==> src/rtl/packet_link_ctrl_if.sv <==
`default_nettype none
// ============================================================================
// Module   : packet_link_ctrl_if
// Brief    : Bundles the payload stream, UART TX/RX, CRC-8 and status signals
//            of packet_link_ctrl. master = controller side, slave = glue side.
// Revision : 1.0 - initial release
// ============================================================================
interface packet_link_ctrl_if #(
    parameter int LEN_W = 8
);
    logic             start_btn;
    logic [LEN_W-1:0] tx_len;
    logic [7:0]       pl_data;
    logic             pl_valid;
    logic             pl_ready;
    logic             tx_busy;
    logic             tx_start;
    logic [7:0]       tx_data;
    logic             crc_init_tx;
    logic             crc_data_valid_tx;
    logic [7:0]       crc_data_in_tx;
    logic [7:0]       crc_out_tx;
    logic             tx_done;
    logic             tx_err;
    logic             rx_done;
    logic [7:0]       rx_data;
    logic             crc_init_rx;
    logic             crc_data_valid_rx;
    logic [7:0]       crc_data_in_rx;
    logic [7:0]       crc_out_rx;
    logic             rx_out_valid;
    logic [7:0]       rx_out_data;
    logic             frame_ok;
    logic             frame_err;
    logic [1:0]       display_status;

    modport master (
        input  start_btn, tx_len, pl_data, pl_valid, tx_busy, crc_out_tx,
               rx_done, rx_data, crc_out_rx,
        output pl_ready, tx_start, tx_data, crc_init_tx, crc_data_valid_tx,
               crc_data_in_tx, tx_done, tx_err, crc_init_rx, crc_data_valid_rx,
               crc_data_in_rx, rx_out_valid, rx_out_data, frame_ok, frame_err,
               display_status
    );

    modport slave (
        output start_btn, tx_len, pl_data, pl_valid, tx_busy, crc_out_tx,
               rx_done, rx_data, crc_out_rx,
        input  pl_ready, tx_start, tx_data, crc_init_tx, crc_data_valid_tx,
               crc_data_in_tx, tx_done, tx_err, crc_init_rx, crc_data_valid_rx,
               crc_data_in_rx, rx_out_valid, rx_out_data, frame_ok, frame_err,
               display_status
    );
endinterface
`default_nettype wire

==> src/rtl/packet_link_ctrl.sv <==
`default_nettype none
// ============================================================================
// Module   : packet_link_ctrl
// Brief    : LEN/payload/CRC-8 framing controller between a payload stream and
//            byte UART TX/RX. Optional RX inter-byte timeout: LINK_RX_TIMEOUT_EN.
// Revision : 1.0 - initial release
// ============================================================================
module packet_link_ctrl #(
    parameter int MAX_LEN = 16,
    parameter int LEN_W   = 8
`ifdef LINK_RX_TIMEOUT_EN
   ,parameter int TIMEOUT_CYC = 50000
`endif
) (
    input  wire logic          clk,
    input  wire logic          reset_n,
    packet_link_ctrl_if.master bus
);
    localparam logic [LEN_W-1:0] c_max_len      = LEN_W'(MAX_LEN);
    localparam logic [7:0]       c_max_len_byte = 8'(MAX_LEN);

    typedef enum logic [2:0] {
        TX_IDLE  = 3'd0, TX_HDR = 3'd1, TX_HDR_W = 3'd2, TX_PL   = 3'd3,
        TX_PL_W  = 3'd4, TX_CRC = 3'd5, TX_CRC_W = 3'd6, TX_DONE = 3'd7
    } tx_state_t;

    typedef enum logic [1:0] {
        RX_IDLE = 2'd0, RX_PL = 2'd1, RX_CRC = 2'd2, RX_CHECK = 2'd3
    } rx_state_t;

    tx_state_t        r_tx_state;
    logic [LEN_W-1:0] r_tx_len;
    logic [LEN_W-1:0] r_tx_cnt;
    logic             r_tx_guard;
    rx_state_t        r_rx_state;
    logic [LEN_W-1:0] r_rx_len;
    logic [LEN_W-1:0] r_rx_cnt;
    logic [1:0]       r_status;

    logic             w_tx_len_ok;
    logic             w_tx_wait_done;
    logic             w_rx_len_ok;
    logic [LEN_W-1:0] w_rx_cnt_nxt;
    logic             w_rx_tmo;

    assign w_tx_len_ok    = (bus.tx_len != '0) && (bus.tx_len <= c_max_len);
    // The UART may raise busy a cycle late, so the cycle after tx_start is blind.
    assign w_tx_wait_done = !r_tx_guard && !bus.tx_busy;
    assign w_rx_len_ok    = (bus.rx_data != 8'd0) && (bus.rx_data <= c_max_len_byte);
    assign w_rx_cnt_nxt   = r_rx_cnt + LEN_W'(1);
    assign bus.display_status = r_status;

`ifdef LINK_RX_TIMEOUT_EN
    localparam int                 c_tmo_w    = $clog2(TIMEOUT_CYC + 1);
    localparam logic [c_tmo_w-1:0] c_tmo_last = c_tmo_w'(TIMEOUT_CYC - 1);
    logic [c_tmo_w-1:0] r_tmo;

    assign w_rx_tmo = ((r_rx_state == RX_PL) || (r_rx_state == RX_CRC)) &&
                      !bus.rx_done && (r_tmo == c_tmo_last);

    always_ff @(posedge clk or negedge reset_n) begin
        if (!reset_n) begin
            r_tmo <= '0;
        end else if (((r_rx_state == RX_PL) || (r_rx_state == RX_CRC)) &&
                     !bus.rx_done && !w_rx_tmo) begin
            r_tmo <= r_tmo + c_tmo_w'(1);
        end else begin
            r_tmo <= '0;
        end
    end
`else
    assign w_rx_tmo = 1'b0;
`endif

    always_ff @(posedge clk or negedge reset_n) begin
        if (!reset_n) begin
            r_tx_state <= TX_IDLE;
            r_tx_len   <= '0;
            r_tx_cnt   <= '0;
            r_tx_guard <= 1'b0;
        end else begin
            r_tx_guard <= bus.tx_start;
            case (r_tx_state)
                TX_IDLE: if (bus.start_btn && w_tx_len_ok) begin
                    r_tx_len   <= bus.tx_len;
                    r_tx_cnt   <= '0;
                    r_tx_state <= TX_HDR;
                end
                TX_HDR:   r_tx_state <= TX_HDR_W;
                TX_HDR_W: if (w_tx_wait_done) r_tx_state <= TX_PL;
                TX_PL: if (bus.pl_valid) begin
                    r_tx_cnt   <= r_tx_cnt + LEN_W'(1);
                    r_tx_state <= TX_PL_W;
                end
                TX_PL_W: if (w_tx_wait_done)
                    r_tx_state <= (r_tx_cnt < r_tx_len) ? TX_PL : TX_CRC;
                TX_CRC:   r_tx_state <= TX_CRC_W;
                TX_CRC_W: if (w_tx_wait_done) r_tx_state <= TX_DONE;
                default:  r_tx_state <= TX_IDLE;
            endcase
        end
    end

    always_comb begin
        bus.pl_ready          = 1'b0;
        bus.tx_start          = 1'b0;
        bus.tx_data           = 8'd0;
        bus.crc_init_tx       = 1'b0;
        bus.crc_data_valid_tx = 1'b0;
        bus.crc_data_in_tx    = 8'd0;
        bus.tx_done           = 1'b0;
        bus.tx_err            = 1'b0;
        case (r_tx_state)
            TX_IDLE: begin
                bus.crc_init_tx = bus.start_btn && w_tx_len_ok;
                bus.tx_err      = bus.start_btn && !w_tx_len_ok;
            end
            TX_HDR: begin
                bus.tx_start          = 1'b1;
                bus.tx_data           = 8'(r_tx_len);
                bus.crc_data_valid_tx = 1'b1;
                bus.crc_data_in_tx    = 8'(r_tx_len);
            end
            TX_PL: begin
                bus.pl_ready = 1'b1;
                if (bus.pl_valid) begin
                    bus.tx_start          = 1'b1;
                    bus.tx_data           = bus.pl_data;
                    bus.crc_data_valid_tx = 1'b1;
                    bus.crc_data_in_tx    = bus.pl_data;
                end
            end
            TX_CRC: begin
                bus.tx_start = 1'b1;
                bus.tx_data  = bus.crc_out_tx;
            end
            TX_DONE: bus.tx_done = 1'b1;
            default: ;
        endcase
    end

    always_ff @(posedge clk or negedge reset_n) begin
        if (!reset_n) begin
            r_rx_state <= RX_IDLE;
            r_rx_len   <= '0;
            r_rx_cnt   <= '0;
            r_status   <= 2'b11;
        end else begin
            case (r_rx_state)
                RX_IDLE: if (bus.rx_done) begin
                    if (w_rx_len_ok) begin
                        r_rx_len   <= LEN_W'(bus.rx_data);
                        r_rx_cnt   <= '0;
                        r_status   <= 2'b11;
                        r_rx_state <= RX_PL;
                    end else begin
                        r_status <= 2'b00;
                    end
                end
                RX_PL: begin
                    if (w_rx_tmo) begin
                        r_status   <= 2'b10;
                        r_rx_state <= RX_IDLE;
                    end else if (bus.rx_done) begin
                        r_rx_cnt <= w_rx_cnt_nxt;
                        if (w_rx_cnt_nxt == r_rx_len) r_rx_state <= RX_CRC;
                    end
                end
                RX_CRC: begin
                    if (w_rx_tmo) begin
                        r_status   <= 2'b10;
                        r_rx_state <= RX_IDLE;
                    end else if (bus.rx_done) begin
                        r_rx_state <= RX_CHECK;
                    end
                end
                default: begin
                    r_status   <= (bus.crc_out_rx == 8'd0) ? 2'b01 : 2'b00;
                    r_rx_state <= RX_IDLE;
                end
            endcase
        end
    end

    always_comb begin
        bus.crc_init_rx       = 1'b0;
        bus.crc_data_valid_rx = 1'b0;
        bus.crc_data_in_rx    = 8'd0;
        bus.rx_out_valid      = 1'b0;
        bus.rx_out_data       = 8'd0;
        bus.frame_ok          = 1'b0;
        bus.frame_err         = 1'b0;
        case (r_rx_state)
            RX_IDLE: begin
                bus.crc_init_rx = 1'b1;
                if (bus.rx_done) begin
                    bus.crc_data_valid_rx = w_rx_len_ok;
                    bus.crc_data_in_rx    = bus.rx_data;
                    bus.frame_err         = !w_rx_len_ok;
                end
            end
            RX_PL: begin
                bus.frame_err = w_rx_tmo;
                if (bus.rx_done) begin
                    bus.crc_data_valid_rx = 1'b1;
                    bus.crc_data_in_rx    = bus.rx_data;
                    bus.rx_out_valid      = 1'b1;
                    bus.rx_out_data       = bus.rx_data;
                end
            end
            RX_CRC: begin
                bus.frame_err = w_rx_tmo;
                if (bus.rx_done) begin
                    bus.crc_data_valid_rx = 1'b1;
                    bus.crc_data_in_rx    = bus.rx_data;
                end
            end
            default: begin
                bus.frame_ok  = (bus.crc_out_rx == 8'd0);
                bus.frame_err = (bus.crc_out_rx != 8'd0);
            end
        endcase
    end
endmodule
`default_nettype wire

==> src/flat_wrapper.sv <==
// flat-port wrapper written by rule: the top's interface ports become plain ports
module packet_link_ctrl_flat 
#(
    parameter int MAX_LEN = 16,
    parameter int LEN_W   = 8

)
  (clk, reset_n, bus_start_btn, bus_tx_len, bus_pl_data, bus_pl_valid, bus_tx_busy, bus_crc_out_tx, bus_rx_done, bus_rx_data, bus_crc_out_rx, bus_pl_ready, bus_tx_start, bus_tx_data, bus_crc_init_tx, bus_crc_data_valid_tx, bus_crc_data_in_tx, bus_tx_done, bus_tx_err, bus_crc_init_rx, bus_crc_data_valid_rx, bus_crc_data_in_rx, bus_rx_out_valid, bus_rx_out_data, bus_frame_ok, bus_frame_err, bus_display_status);
  packet_link_ctrl_if #(.LEN_W(LEN_W)) bus_i ();
  input  wire logic clk;
  input  wire logic reset_n;
  input wire logic [$bits(bus_i.start_btn)-1:0] bus_start_btn;
  input wire logic [$bits(bus_i.tx_len)-1:0] bus_tx_len;
  input wire logic [$bits(bus_i.pl_data)-1:0] bus_pl_data;
  input wire logic [$bits(bus_i.pl_valid)-1:0] bus_pl_valid;
  input wire logic [$bits(bus_i.tx_busy)-1:0] bus_tx_busy;
  input wire logic [$bits(bus_i.crc_out_tx)-1:0] bus_crc_out_tx;
  input wire logic [$bits(bus_i.rx_done)-1:0] bus_rx_done;
  input wire logic [$bits(bus_i.rx_data)-1:0] bus_rx_data;
  input wire logic [$bits(bus_i.crc_out_rx)-1:0] bus_crc_out_rx;
  output wire logic [$bits(bus_i.pl_ready)-1:0] bus_pl_ready;
  output wire logic [$bits(bus_i.tx_start)-1:0] bus_tx_start;
  output wire logic [$bits(bus_i.tx_data)-1:0] bus_tx_data;
  output wire logic [$bits(bus_i.crc_init_tx)-1:0] bus_crc_init_tx;
  output wire logic [$bits(bus_i.crc_data_valid_tx)-1:0] bus_crc_data_valid_tx;
  output wire logic [$bits(bus_i.crc_data_in_tx)-1:0] bus_crc_data_in_tx;
  output wire logic [$bits(bus_i.tx_done)-1:0] bus_tx_done;
  output wire logic [$bits(bus_i.tx_err)-1:0] bus_tx_err;
  output wire logic [$bits(bus_i.crc_init_rx)-1:0] bus_crc_init_rx;
  output wire logic [$bits(bus_i.crc_data_valid_rx)-1:0] bus_crc_data_valid_rx;
  output wire logic [$bits(bus_i.crc_data_in_rx)-1:0] bus_crc_data_in_rx;
  output wire logic [$bits(bus_i.rx_out_valid)-1:0] bus_rx_out_valid;
  output wire logic [$bits(bus_i.rx_out_data)-1:0] bus_rx_out_data;
  output wire logic [$bits(bus_i.frame_ok)-1:0] bus_frame_ok;
  output wire logic [$bits(bus_i.frame_err)-1:0] bus_frame_err;
  output wire logic [$bits(bus_i.display_status)-1:0] bus_display_status;
  assign bus_i.start_btn = bus_start_btn;
  assign bus_i.tx_len = bus_tx_len;
  assign bus_i.pl_data = bus_pl_data;
  assign bus_i.pl_valid = bus_pl_valid;
  assign bus_i.tx_busy = bus_tx_busy;
  assign bus_i.crc_out_tx = bus_crc_out_tx;
  assign bus_i.rx_done = bus_rx_done;
  assign bus_i.rx_data = bus_rx_data;
  assign bus_i.crc_out_rx = bus_crc_out_rx;
  assign bus_pl_ready = bus_i.pl_ready;
  assign bus_tx_start = bus_i.tx_start;
  assign bus_tx_data = bus_i.tx_data;
  assign bus_crc_init_tx = bus_i.crc_init_tx;
  assign bus_crc_data_valid_tx = bus_i.crc_data_valid_tx;
  assign bus_crc_data_in_tx = bus_i.crc_data_in_tx;
  assign bus_tx_done = bus_i.tx_done;
  assign bus_tx_err = bus_i.tx_err;
  assign bus_crc_init_rx = bus_i.crc_init_rx;
  assign bus_crc_data_valid_rx = bus_i.crc_data_valid_rx;
  assign bus_crc_data_in_rx = bus_i.crc_data_in_rx;
  assign bus_rx_out_valid = bus_i.rx_out_valid;
  assign bus_rx_out_data = bus_i.rx_out_data;
  assign bus_frame_ok = bus_i.frame_ok;
  assign bus_frame_err = bus_i.frame_err;
  assign bus_display_status = bus_i.display_status;
  packet_link_ctrl #(.MAX_LEN(MAX_LEN), .LEN_W(LEN_W)) u_core (.clk(clk), .reset_n(reset_n), .bus(bus_i));
endmodule
==> config.mk <==
export PLATFORM = ihp-sg13g2
export DESIGN_NAME = packet_link_ctrl_flat
export DESIGN_NICKNAME = d
export VERILOG_FILES = /design/src/rtl/packet_link_ctrl_if.sv /design/src/rtl/packet_link_ctrl.sv /design/src/flat_wrapper.sv
export SDC_FILE = /design/constraint.sdc
export NUM_CORES = 1
export LEC_CHECK = 0
export ABC_AREA = 0
export BUFFER_PORTS_ARGS = -buffer_cell sg13g2_buf_2
export CORE_ASPECT_RATIO = 1.75
export CORE_MARGIN = 24
export CORE_UTILIZATION = 50
export CTS_CLUSTER_DIAMETER = 30
export DETAILED_ROUTE_END_ITERATION = 10
export PLACE_DENSITY_LB_ADDON = 0.1
export SLEW_MARGIN = 0
export SYNTH_ARGS = -nofsm -noshare
export SYNTH_HDL_FRONTEND = slang
export SYNTH_SLANG_ARGS = --single-unit
==> constraint.sdc <==
create_clock -name clk -period 1.5 [get_ports clk]
set_clock_uncertainty 0.05 [all_clocks]
set_input_delay 0.075 -clock clk [delete_from_list [all_inputs] [get_ports clk]]
set_output_delay 0.075 -clock clk [all_outputs]
set_load 0.02 [all_outputs]
==> summary.md, run 1 <==
| Metric | Value |
|---|---|
| DRC Markers | `0` |
| WL Metal4 | `486 um` |
| Final hold violation count | `0` |
| Syn Nets | `369` |
| Min Clock Period, post-route | `1.40 ns` |
| Area added between synthesis and finish | `25.2%` |
| Die Y-Extent | `176 um` |
| Largest net degree at the start of global routing | `9` |
| Peak VDD IR | `3.23 mV` |
| Share of layout cells above drive strength 1 | `24.2%` |
| Ys flop type | `dfrbpq_1` |
| Well Taps | `0` |
| Core area | `9100 um^2` |
| Cell taking the most area after synthesis | `dfrbpq_1` |
| F_max | `0.714 GHz` |
| Global-route wire length before repair | `16900 um` |
| N_diodes | `0` |
| Routed vias | `2644` |
| PortBufs | `90` |
| Vias in the first global route | `2574` |
| Critical path endpoint | `bus_crc_init_tx` |
| Flops & latches, synth | `40` |
| Sw power | `1.17 mW` |
| Final slew viol count | `0` |
| HP Class | `in2reg` |
| Clk root buf | `buf_4` |
| Setup Viol. Count Final | `0` |
| Clock Latency Late Sink | `0.22 ns` |
| Pwr dens | `653 nW/um^2` |
| Worst slew pin tran | `0.268 ns` |
| H-tree levels | `3` |
| Share of the synthesized area in the top cell type | `41.6%` |
| CP arrival | `1.28 ns` |
| Max-fanout violation count | `0` |
| Average size of a mapped cell | `14.6 um^2` |
| Cts bufs inserted | `9` |
| Row count | `33` |
| CTS tree | `done` |
| Crit start category | `primary input` |
| Number of iterations in the first detailed-routing pass | `4` |
| Crit end category | `output port` |
| GRT Total Usage | `7.24%` |
| Comb power frac | `35.6%` |
| MaxCap Viol Count | `0` |
| Chip width | `121 um` |
| Period utilization | `93.4%` |
| Worst r2r path cells | `6` |
| WL final | `11100 um` |
| ANT nets after route | `0` |
| RSZ-0062 raised after global routing | `no` |
| Worst Hold Slack | `0.0184 ns` |
| Leakage | `237 nW` |
| Post-DP HPWL | `9160 um` |
| DIE AREA | `21400 um^2` |
| Mapped Area | `4710 um^2` |
| Initial antenna violation count | `0` |
| Warnings, synthesis | `1` |
| DRT Metal2 WL | `5980 um` |
| Slew headroom | `89.3%` |
| Power Internal | `2.68 mW` |
| Top-level port count | `91` |
| Total power | `3.85 mW` |
| Sw Share | `30.4%` |
| Synth unique cells | `30` |
| Setup TNS | `0 ns` |
| Vias per Instance | `5.91` |
| Flop pwr share | `52.7%` |
| GPL Wtd Cong | `0.566` |
| Routed length per placed instance | `24.8 um` |
| Worst-path clk slew | `0.04 ns` |
| Initial Utilization | `51.7%` |
| CP Max Fanout | `8` |
| Final nets | `495` |
| Status | `completed` |
| Synth area leaders | `dfrbpq_1 (42%), and2_1 (5.8%), o21ai_1 (5.4%)` |
| Top-count cell post-synth | `dfrbpq_1` |
| R2R Path Start | `u_core.r_rx_cnt[2]` |
| Synthesized instance count | `323` |
| Post-synthesis sequential area ratio | `41.6%` |
| Critical setup path kind | `in2out` |
| Reg-to-reg endpoint | `u_core.r_rx_state[1]` |
| R2R Setup Slk | `0.13 ns` |
| GRT Residual Overflow | `0` |
| 1st-iter DRT viols | `133` |
| Worst Path Required | `1.37 ns` |
| Clock buffer depth | `2` |
| Post-synth top cells | `dfrbpq_1 (40), and2_1 (30), nor2_1 (29)` |
| DR WL Metal3 | `4610 um` |
| CTS sink cnt | `40` |
| Power share of the clock group | `11.7%` |
| Critical Path Source | `bus_tx_len[4]` |
cell families after synthesis:
logic type      after synthesis  synth area share [%]
simple gates                152                  28.8
buf+inv                      37                  5.78
flops                        40                  41.6
mux                          12                  4.62
xor+xnor                     15                  4.62
compound gates               67                  14.6
how the worst min path moves through the flow:
stage,from,end,slack [ns],depth (start not counted)
finish,bus_rx_data[2],u_core.r_rx_len[2],0.02,2
global route,bus_rx_data[2],u_core.r_rx_len[2],0.002,2
CTS,bus_rx_data[3],u_core.r_rx_len[3],0.002,2
detailed placement,u_core.r_rx_len[5],u_core.r_rx_len[5],0.22,1
global placement,bus_tx_len[2],u_core.r_tx_len[2],0.22,2
floorplan,bus_pl_valid,u_core.r_tx_state[0],0.11,1
power by group through the flow:
stage	sequential, mW	combinational (mW)	clock (mW)
final	2.03	1.37	0.449
after global routing	2.07	1.53	0.501
after CTS	2.03	1.37	0.460
after detailed placement	2.05	1.35	0
after global placement	2.04	1.32	0
after floorplan	1.99	0.956	0
timing repair:
item	CTS	global route
endpoints found under the setup margin	13	5
hold endpoints to repair	6	2
setup buffers	1	0
pin swaps	1	0
hold buffers	6	2
gates resized for setup	0	2
critical path, cell delays in order:
cell           delay (ns)
dlygate4sd3_1        0.37
buf_2                0.09
xor2_1               0.12
nor3_1               0.16
and2_1               0.17
buf_2                0.16
buf_2                0.14
cell type report:
type                            instances  area, um^2
Sequential cell                        40        1960
Timing Repair Buffer                  131        1210
Multi-Input combinational cell        246        2480
Inverter                               21         116
Fill cell                             470        3210
Clock buffer                            9         131
placed cells by master, fill, tap and decap left out, types with 15 or more instances in the layout:
| cell | count |
|---|---|
| a21oi_1 | 15 |
| and2_1 | 30 |
| buf_1 | 28 |
| buf_2 | 94 |
| dfrbpq_1 | 40 |
| inv_1 | 20 |
| nand2_1 | 24 |
| nor2_1 | 29 |
| nor2b_1 | 21 |
| o21ai_1 | 28 |
metrics by stage:
step | worst slack (ns) | std cells | instance area, um^2 | utilization [%]
floorplan | 0.242 | 323 | 4710 | -
global placement | 0.132 | 429 | 5620 | 61.8
detailed placement | 0.121 | 429 | 5620 | 61.8
CTS | 0.0843 | 445 | 5860 | 64.4
global route | 0.00235 | 447 | 5890 | 64.8
finish | 0.0991 | 447 | 5890 | 64.8
sequential cells by signal (all words and copies together) (netlist names):
register / count
u_core.r_tx_cnt: 8
u_core.r_rx_cnt: 8
u_core.r_tx_state: 3
u_core.r_rx_state: 2
u_core.r_tx_guard: 1
u_core.bus.display_status: 2
u_core.r_rx_len: 8
u_core.r_tx_len: 8
layer usage:
metal / up-vias / GRT usage, % / share of wire, %
Metal5: - / 0 / 0
Metal4: 0 / 0.239 / 4.4
Metal2: 1185 / 19.5 / 54
Metal3: 77 / 10.2 / 42
Metal1: 1382 / - / -
No activity file was read; power rests on OpenSTA's default activity.
==> run 2, diff against run 1 <==
--- a/config.mk
+++ b/config.mk
@@ -13,7 +13,9 @@
 export CTS_CLUSTER_DIAMETER = 30
 export DETAILED_ROUTE_END_ITERATION = 10
 export PLACE_DENSITY_LB_ADDON = 0.1
+export RECOVER_POWER = 50
 export SLEW_MARGIN = 0
 export SYNTH_ARGS = -nofsm -noshare
 export SYNTH_HDL_FRONTEND = slang
 export SYNTH_SLANG_ARGS = --single-unit
+export TNS_END_PERCENT = 20
==> run 2 against run 1 <==
Maximum frequency shrank 0.37%. Largest power group unchanged. First-iteration DRC count shrank 14%. Core utilization shrank 0.30 points. Sequential share of layout area grew 0.15 points. Global-route usage is the same.
==> summary.md, run 2 (synthesis gave the netlist of run 1 again) <==
| Metric | Value |
|---|---|
| Status | `completed (unchanged)` |
| WP depth | `7 (unchanged)` |
| FILL cells | `474 (was 470)` |
| Slowest-stage cell, CP | `dlygate4sd3_1 (unchanged)` |
| Global-route wire length before repair | `16900 um (unchanged)` |
| Clk root buf | `buf_4 (unchanged)` |
| Clock Latency Late Sink | `0.22 ns (about the same)` |
| Cell Chain, Critical Path | `dlygate4sd3_1 -> buf_1 -> xor2_1 -> nor3_1 -> and2_1 -> buf_2 -> buf_2 (was dlygate4sd3_1 -> buf_2 -> xor2_1 -> nor3_1 -> and2_1 -> buf_2 -> buf_2)` |
| Vias in the first global route | `2574 (unchanged)` |
| Slew headroom | `88.9% (was 89.3%)` |
| Setup TNS | `0 ns (unchanged)` |
| 1st-iter DRT viols | `114 (was 133)` |
| Pwr dens | `653 nW/um^2 (about the same)` |
| Chip width | `121 um (unchanged)` |
| Initial Utilization | `51.7% (unchanged)` |
| Die Y-Extent | `176 um (unchanged)` |
| Most common cell after layout, fill and taps aside | `buf_2 (unchanged)` |
| CP top delay family | `buffers and inverters (unchanged)` |
| GRT Total Usage | `7.24% (unchanged)` |
| Row count | `33 (unchanged)` |
| DP Cell Count | `429 (unchanged)` |
| Worst slew pin tran | `0.277 ns (was 0.268 ns)` |
| ANT nets after route | `0 (unchanged)` |
| HP Class | `in2reg (unchanged)` |
| Final nets | `495 (unchanged)` |
| Setup Viol. Count Final | `0 (unchanged)` |
| Final non-filler cell total | `447 (unchanged)` |
| Worst r2r path cells | `6 (unchanged)` |
| Peak VDD IR | `3.92 mV (was 3.23 mV)` |
| Routed length per placed instance | `24.7 um (was 24.8 um)` |
| Leakage | `237 nW (about the same)` |
| MaxCap Viol Count | `0 (unchanged)` |
| CP max stage delay | `0.37 ns (about the same)` |
| Min Clock Period, post-route | `1.41 ns (was 1.40 ns)` |
| Worst Path Required | `1.37 ns (about the same)` |
| PortBufs | `90 (unchanged)` |
| Top-level port count | `91 (unchanged)` |
| Initial antenna violation count | `0 (unchanged)` |
| H-tree levels | `3 (unchanged)` |
| Share of layout cells above drive strength 1 | `21.9% (was 24.2%)` |
| F_max | `0.711 GHz (was 0.714 GHz)` |
| Core area | `9100 um^2 (unchanged)` |
| CTS tree | `done (unchanged)` |
| Crit start category | `primary input (unchanged)` |
| RSZ-0062 raised after global routing | `no (unchanged)` |
| Area added between synthesis and finish | `24.6% (was 25.2%)` |
| GPL Wtd Cong | `0.566 (unchanged)` |
| Number of iterations in the first detailed-routing pass | `4 (unchanged)` |
| Routed vias | `2630 (was 2644)` |
| DIE AREA | `21400 um^2 (unchanged)` |
| CTS sink cnt | `40 (unchanged)` |
| Post-DP HPWL | `9160 um (unchanged)` |
| Well Taps | `0 (unchanged)` |
| Max-fanout violation count | `0 (unchanged)` |
| Critical setup path kind | `in2out (unchanged)` |
| Final hold violation count | `0 (unchanged)` |
| CP Buf/Inv Count | `4 (unchanged)` |
| Worst-path clk slew | `0.04 ns (about the same)` |
| Largest net degree at the start of global routing | `9 (unchanged)` |
| Final slew viol count | `0 (unchanged)` |
| Clock buffer depth | `2 (unchanged)` |
| CP arrival | `1.28 ns (about the same)` |
| N_diodes | `0 (unchanged)` |
| Period utilization | `93.7% (was 93.4%)` |
| Cts bufs inserted | `9 (unchanged)` |
| Crit end category | `output port (unchanged)` |
| Most frequent cells in the layout | `buf_2 (85), dfrbpq_1 (40), buf_1 (37) (was buf_2 (94), dfrbpq_1 (40), and2_1 (30))` |
| CP most frequent cell | `buf_2 (unchanged)` |
| WHS Path Cells | `2 (unchanged)` |
| DRC Markers | `0 (unchanged)` |
| Vias per Instance | `5.88 (was 5.91)` |
| CP Max Fanout | `8 (unchanged)` |
| GRT Residual Overflow | `0 (unchanged)` |
| WL final | `11000 um (was 11100 um)` |
==> run 2: cell count changes in the layout (fill, tap and decap cells not counted) <==
cell,before,now
nor4_1,10,11
buf_1,28,37
buf_2,94,85
nor4_2,1,0
==> run 2: per-layer routing <==
metal | wire length, um | global-route usage (%) | vias to the layer above | share of wire [%]
Metal5 | 0 | 0 | - | 0
Metal4 | 453 | 0.239 | 0 | 4.1
Metal3 | 4560 | 10.2 | 80 | 41
Metal2 | 6020 | 19.5 | 1170 | 55
Metal1 | - | - | 1380 | -
==> run 2: area by class of cell <==
type	instances	area, um^2	share of cell area, %
repair buffers	131	1190	20.4
flip-flops and latches	40	1960	33.4
inverters	21	116	1.98
multi-input cells	246	2470	42.0
clock buffers	9	131	2.23
==> run 2: worst paths after layout <==
kind	slack (ns)	startpoint	to
worst max-delay path	0.09	bus_tx_len[4]	bus_crc_init_tx
worst max register to register	0.13	u_core.r_rx_cnt[2]	u_core.r_rx_state[1]
worst min register to register	0.23	u_core.r_rx_len[5]	u_core.r_rx_len[5]
max in group asynchronous	0.99	reset_n	u_core.r_rx_len[1]
worst min-delay path	0.02	bus_rx_data[2]	u_core.r_rx_len[2]
min in group asynchronous	0.11	reset_n	u_core.r_tx_cnt[7]
==> run 2: stage by stage <==
stage               area [um^2]  utilization (%)  power, mW  hold slack [ns]  setup slack, ns
floorplan                  4710                -       2.95            0.107            0.242
global route               5870             64.5       4.08          0.00208          0.00212
CTS                        5860             64.4       3.86          0.00171           0.0843
detailed placement         5620             61.8       3.40            0.225            0.121
finish                     5870             64.5       3.83           0.0154           0.0939
global placement           5620             61.8       3.36            0.222            0.132
==> run 2: repair_timing <==
item                                   CTS  global route
setup endpoints to repair               13             5
setup buffers                            1             0
pin swaps                                1             0
endpoints found under the hold margin    6             2
hold buffers                             6             2
resized for setup                        0             2
==> run 2: power by group <==
group          internal, mW  switching [mW]  total [mW]
Sequential             1.85           0.179        2.03
Combinational         0.597           0.757        1.35
Clock                 0.220           0.230       0.449
==> run 3, diff against run 2 <==
--- a/config.mk
+++ b/config.mk
@@ -5,7 +5,7 @@
 export SDC_FILE = /design/constraint.sdc
 export NUM_CORES = 1
 export LEC_CHECK = 0
-export ABC_AREA = 0
+export ABC_AREA = 1
 export BUFFER_PORTS_ARGS = -buffer_cell sg13g2_buf_2
 export CORE_ASPECT_RATIO = 1.75
 export CORE_MARGIN = 24
==> run 3 against run 2 <==
Routed wire length fell by 7.9%. Global-route usage decreased by 0.18 points. Sequential power grew 10%. Critical endpoint is now bus_tx_data[1]. Sequential cell count stayed put. Core utilization up 1.2 points. Non-clock buffer count is 11 lower. Via count is 4.7% lower. Worst setup slack improved by 0.014 ns. Critical path depth is the same. Sequential share of layout area rose by 1.4 points. Synthesized cell count is 8.7% higher. First-iteration DRC count increased by 46%.
==> summary.md, run 3 <==
| Metric | Value |
|---|---|
| Status | `completed (unchanged)` |
| GRT Residual Overflow | `0 (unchanged)` |
| Crit start category | `register (was primary input)` |
| HP Class | `in2reg (unchanged)` |
| Cell Chain, Critical Path | `nand2_2 -> nor2_1 -> nand2_2 -> inv_2 -> a22oi_1 -> o21ai_1 -> buf_2 (was dlygate4sd3_1 -> buf_1 -> xor2_1 -> nor3_1 -> and2_1 -> buf_2 -> buf_2)` |
| CP arrival | `1.27 ns (was 1.28 ns)` |
| Initial antenna violation count | `0 (unchanged)` |
| Slowest-stage cell, CP | `dfrbpq_1 (was dlygate4sd3_1)` |
| Final hold violation count | `0 (unchanged)` |
| Most common cell after layout, fill and taps aside | `buf_2 (unchanged)` |
| Row count | `32 (was 33)` |
| WL final | `10200 um (was 11000 um)` |
| Number of iterations in the first detailed-routing pass | `4 (unchanged)` |
| DRT Metal2 WL | `5640 um (was 6020 um)` |
| Synthesized instance count | `351 (was 323)` |
| Cell taking the most area after synthesis | `dfrbpq_1 (unchanged)` |
| CP Max Fanout | `8 (unchanged)` |
| FILL cells | `462 (was 474)` |
| Clk root buf | `buf_4 (unchanged)` |
| Chip width | `119 um (was 121 um)` |
| Final slew viol count | `0 (unchanged)` |
| DRC Markers | `0 (unchanged)` |
| Setup Viol. Count Final | `0 (unchanged)` |
| Well Taps | `0 (unchanged)` |
| Synth unique cells | `23 (was 30)` |
| CP top delay family | `simple AND/OR/NAND/NOR gates (was buffers and inverters)` |
| Post-DP HPWL | `8510 um (was 9160 um)` |
| Setup TNS | `0 ns (unchanged)` |
| Mapped Area | `4430 um^2 (was 4710 um^2)` |
| Total power | `4.33 mW (was 3.83 mW)` |
| Power Internal | `2.89 mW (was 2.67 mW)` |
| Post-synth top cells | `inv_1 (71), nand2_1 (60), nor2_1 (49) (was dfrbpq_1 (40), and2_1 (30), nor2_1 (29))` |
| CP max stage delay | `0.25 ns (was 0.37 ns)` |
| Most frequent cells in the layout | `buf_2 (85), inv_1 (69), nand2_1 (59) (was buf_2 (85), dfrbpq_1 (40), buf_1 (37))` |
| MaxCap Viol Count | `0 (unchanged)` |
| WL Metal4 | `315 um (was 453 um)` |
| Flops & latches, synth | `40 (unchanged)` |
| DIE AREA | `20500 um^2 (was 21400 um^2)` |
| Core area | `8590 um^2 (was 9100 um^2)` |
| N_diodes | `0 (unchanged)` |
| Worst-path clk slew | `0.04 ns (about the same)` |
| Syn Nets | `397 (was 369)` |
| CP most frequent cell | `nand2_2 (was buf_2)` |
| Average size of a mapped cell | `12.6 um^2 (was 14.6 um^2)` |
| Clock Latency Late Sink | `0.23 ns (was 0.22 ns)` |
| RSZ-0062 raised after global routing | `yes (was no)` |
| Largest net degree at the start of global routing | `9 (unchanged)` |
| Critical setup path kind | `reg2out (was in2out)` |
| Peak VDD IR | `12.6 mV (was 3.92 mV)` |
| Flop pwr share | `51.6% (was 52.9%)` |
| Synth area leaders | `dfrbpq_1 (44%), nand2_1 (9.8%), inv_1 (8.7%) (was dfrbpq_1 (42%), and2_1 (5.8%), o21ai_1 (5.4%))` |
| Routed vias | `2506 (was 2630)` |
| GPL Wtd Cong | `0.578 (was 0.566)` |
| Routed length per placed instance | `21.4 um (was 24.7 um)` |
| Share of the synthesized area in the top cell type | `44.3% (was 41.6%)` |
| Slew headroom | `85.9% (was 88.9%)` |
| Min Clock Period, post-route | `1.39 ns (was 1.41 ns)` |
| PortBufs | `90 (unchanged)` |
| Ys flop type | `dfrbpq_1 (unchanged)` |
| Worst Path Required | `1.37 ns (about the same)` |
| Cts bufs inserted | `9 (unchanged)` |
| Crit end category | `output port (unchanged)` |
| Vias per Instance | `5.28 (was 5.88)` |
| Clock buffer depth | `2 (unchanged)` |
| Worst slew pin tran | `0.353 ns (was 0.277 ns)` |
| Warnings, synthesis | `1 (unchanged)` |
| Area added between synthesis and finish | `27.5% (was 24.6%)` |
| Sw power | `1.44 mW (was 1.17 mW)` |
| CTS tree | `done (unchanged)` |
| CP Buf/Inv Count | `2 (was 4)` |
| Post-synthesis sequential area ratio | `44.3% (was 41.6%)` |
| Final nets | `523 (was 495)` |
| Pwr dens | `768 nW/um^2 (was 653 nW/um^2)` |
| Global-route wire length before repair | `15800 um (was 16900 um)` |
| Initial Utilization | `51.5% (was 51.7%)` |
| Comb power frac | `37.9% (was 35.3%)` |
| GRT Total Usage | `7.06% (was 7.24%)` |
| DR WL Metal3 | `4200 um (was 4560 um)` |
| Share of layout cells above drive strength 1 | `23.4% (was 21.9%)` |
| DP Cell Count | `456 (was 429)` |
| Max-fanout violation count | `0 (unchanged)` |
| Worst Hold Slack | `0.0150 ns (was 0.0154 ns)` |
| Final non-filler cell total | `475 (was 447)` |
| Top-level port count | `91 (unchanged)` |
| Power share of the clock group | `10.5% (was 11.7%)` |
| H-tree levels | `3 (unchanged)` |
| ANT nets after route | `0 (unchanged)` |
| Sw Share | `33.3% (was 30.4%)` |
| Period utilization | `92.8% (was 93.7%)` |
| 1st-iter DRT viols | `167 (was 114)` |
| Top-count cell post-synth | `inv_1 (was dfrbpq_1)` |
| Vias in the first global route | `2505 (was 2574)` |
| Die Y-Extent | `172 um (was 176 um)` |
| CTS sink cnt | `40 (unchanged)` |
| F_max | `0.718 GHz (was 0.711 GHz)` |
| Leakage | `215 nW (was 237 nW)` |
-- run 3: cell type report --
class	instances	area, um^2	share of cell area (%)
clock buffer	9	131	2.32
inverter	71	390	6.92
multi-input combinational	235	2040	36.2
sequential	40	1960	34.8
timing repair buffer	120	1110	19.7
-- run 3: final timing paths --
| kind | start | cells after the start | slack (ns) | end |
|---|---|---|---|---|
| worst max-delay path | u_core.r_tx_state[0] | 7 | 0.11 | bus_tx_data[1] |
| worst min-delay path | bus_rx_data[0] | 3 | 0.02 | u_core.r_rx_len[0] |
| worst max register to register | u_core.r_rx_cnt[2] | 12 | 0.14 | u_core.r_rx_state[0] |
| worst min register to register | u_core.r_rx_len[6] | 1 | 0.24 | u_core.r_rx_len[6] |
| max in group asynchronous | reset_n | 4 | 0.57 | u_core.r_rx_cnt[1] |
| min in group asynchronous | reset_n | 2 | 0.34 | u_core.bus.display_status[0] |
-- run 3: cell families (layout without fill, tap and decap cells) --
family	Yosys count	count (layout)	synth area share [%]
buffers and inverters	76	200	9.60
DFF	40	40	44.3
AOI/OAI and AO/OA	49	49	10.6
and+or+nand+nor	180	180	33.5
xor gates and xnor gates	6	6	1.97
-- run 3: stage by stage --
stage | instance area, um^2 | setup WS (ns) | util (%)
6_report | 5640 | 0.107 | 65.6
4_1_cts | 5630 | 0.00421 | 65.5
2_1_floorplan | 4430 | 0.248 | -
3_5_place_dp | 5350 | 0.0574 | 62.2
3_3_place_gp | 5350 | 0.132 | 62.2
5_1_grt | 5640 | -0.0385 | 65.6
-- run 3: routing by layer --
layer / up-vias / share of wire [%] / track usage (%)
Metal4: 0 / 3.1 / 0.188
Metal2: 1068 / 56 / 19.1
Metal3: 50 / 41 / 10.1
Metal5: - / 0 / 0
Metal1: 1388 / - / -
-- run 3: power groups by stage --
stage	sequential [mW]	combinational, mW	clock (mW)
5_1_grt	2.28	1.87	0.512
4_1_cts	2.23	1.67	0.470
3_5_place_dp	2.25	1.64	0
2_1_floorplan	2.19	1.11	0
6_report	2.24	1.64	0.456
3_3_place_gp	2.24	1.62	0
-- run 3: tightest hold or removal path: stages --
cell	delay, ns
buf_2	0.06
inv_1	0.06
a21oi_1	0.06
-- run 3: what timing repair did --
item	4_1_cts	5_1_grt
hold buffers	9	0
pin swaps	0	2
resized for setup	1	5
endpoints found under the setup margin	8	21
setup buffers	0	1
hold endpoints to repair	9	0
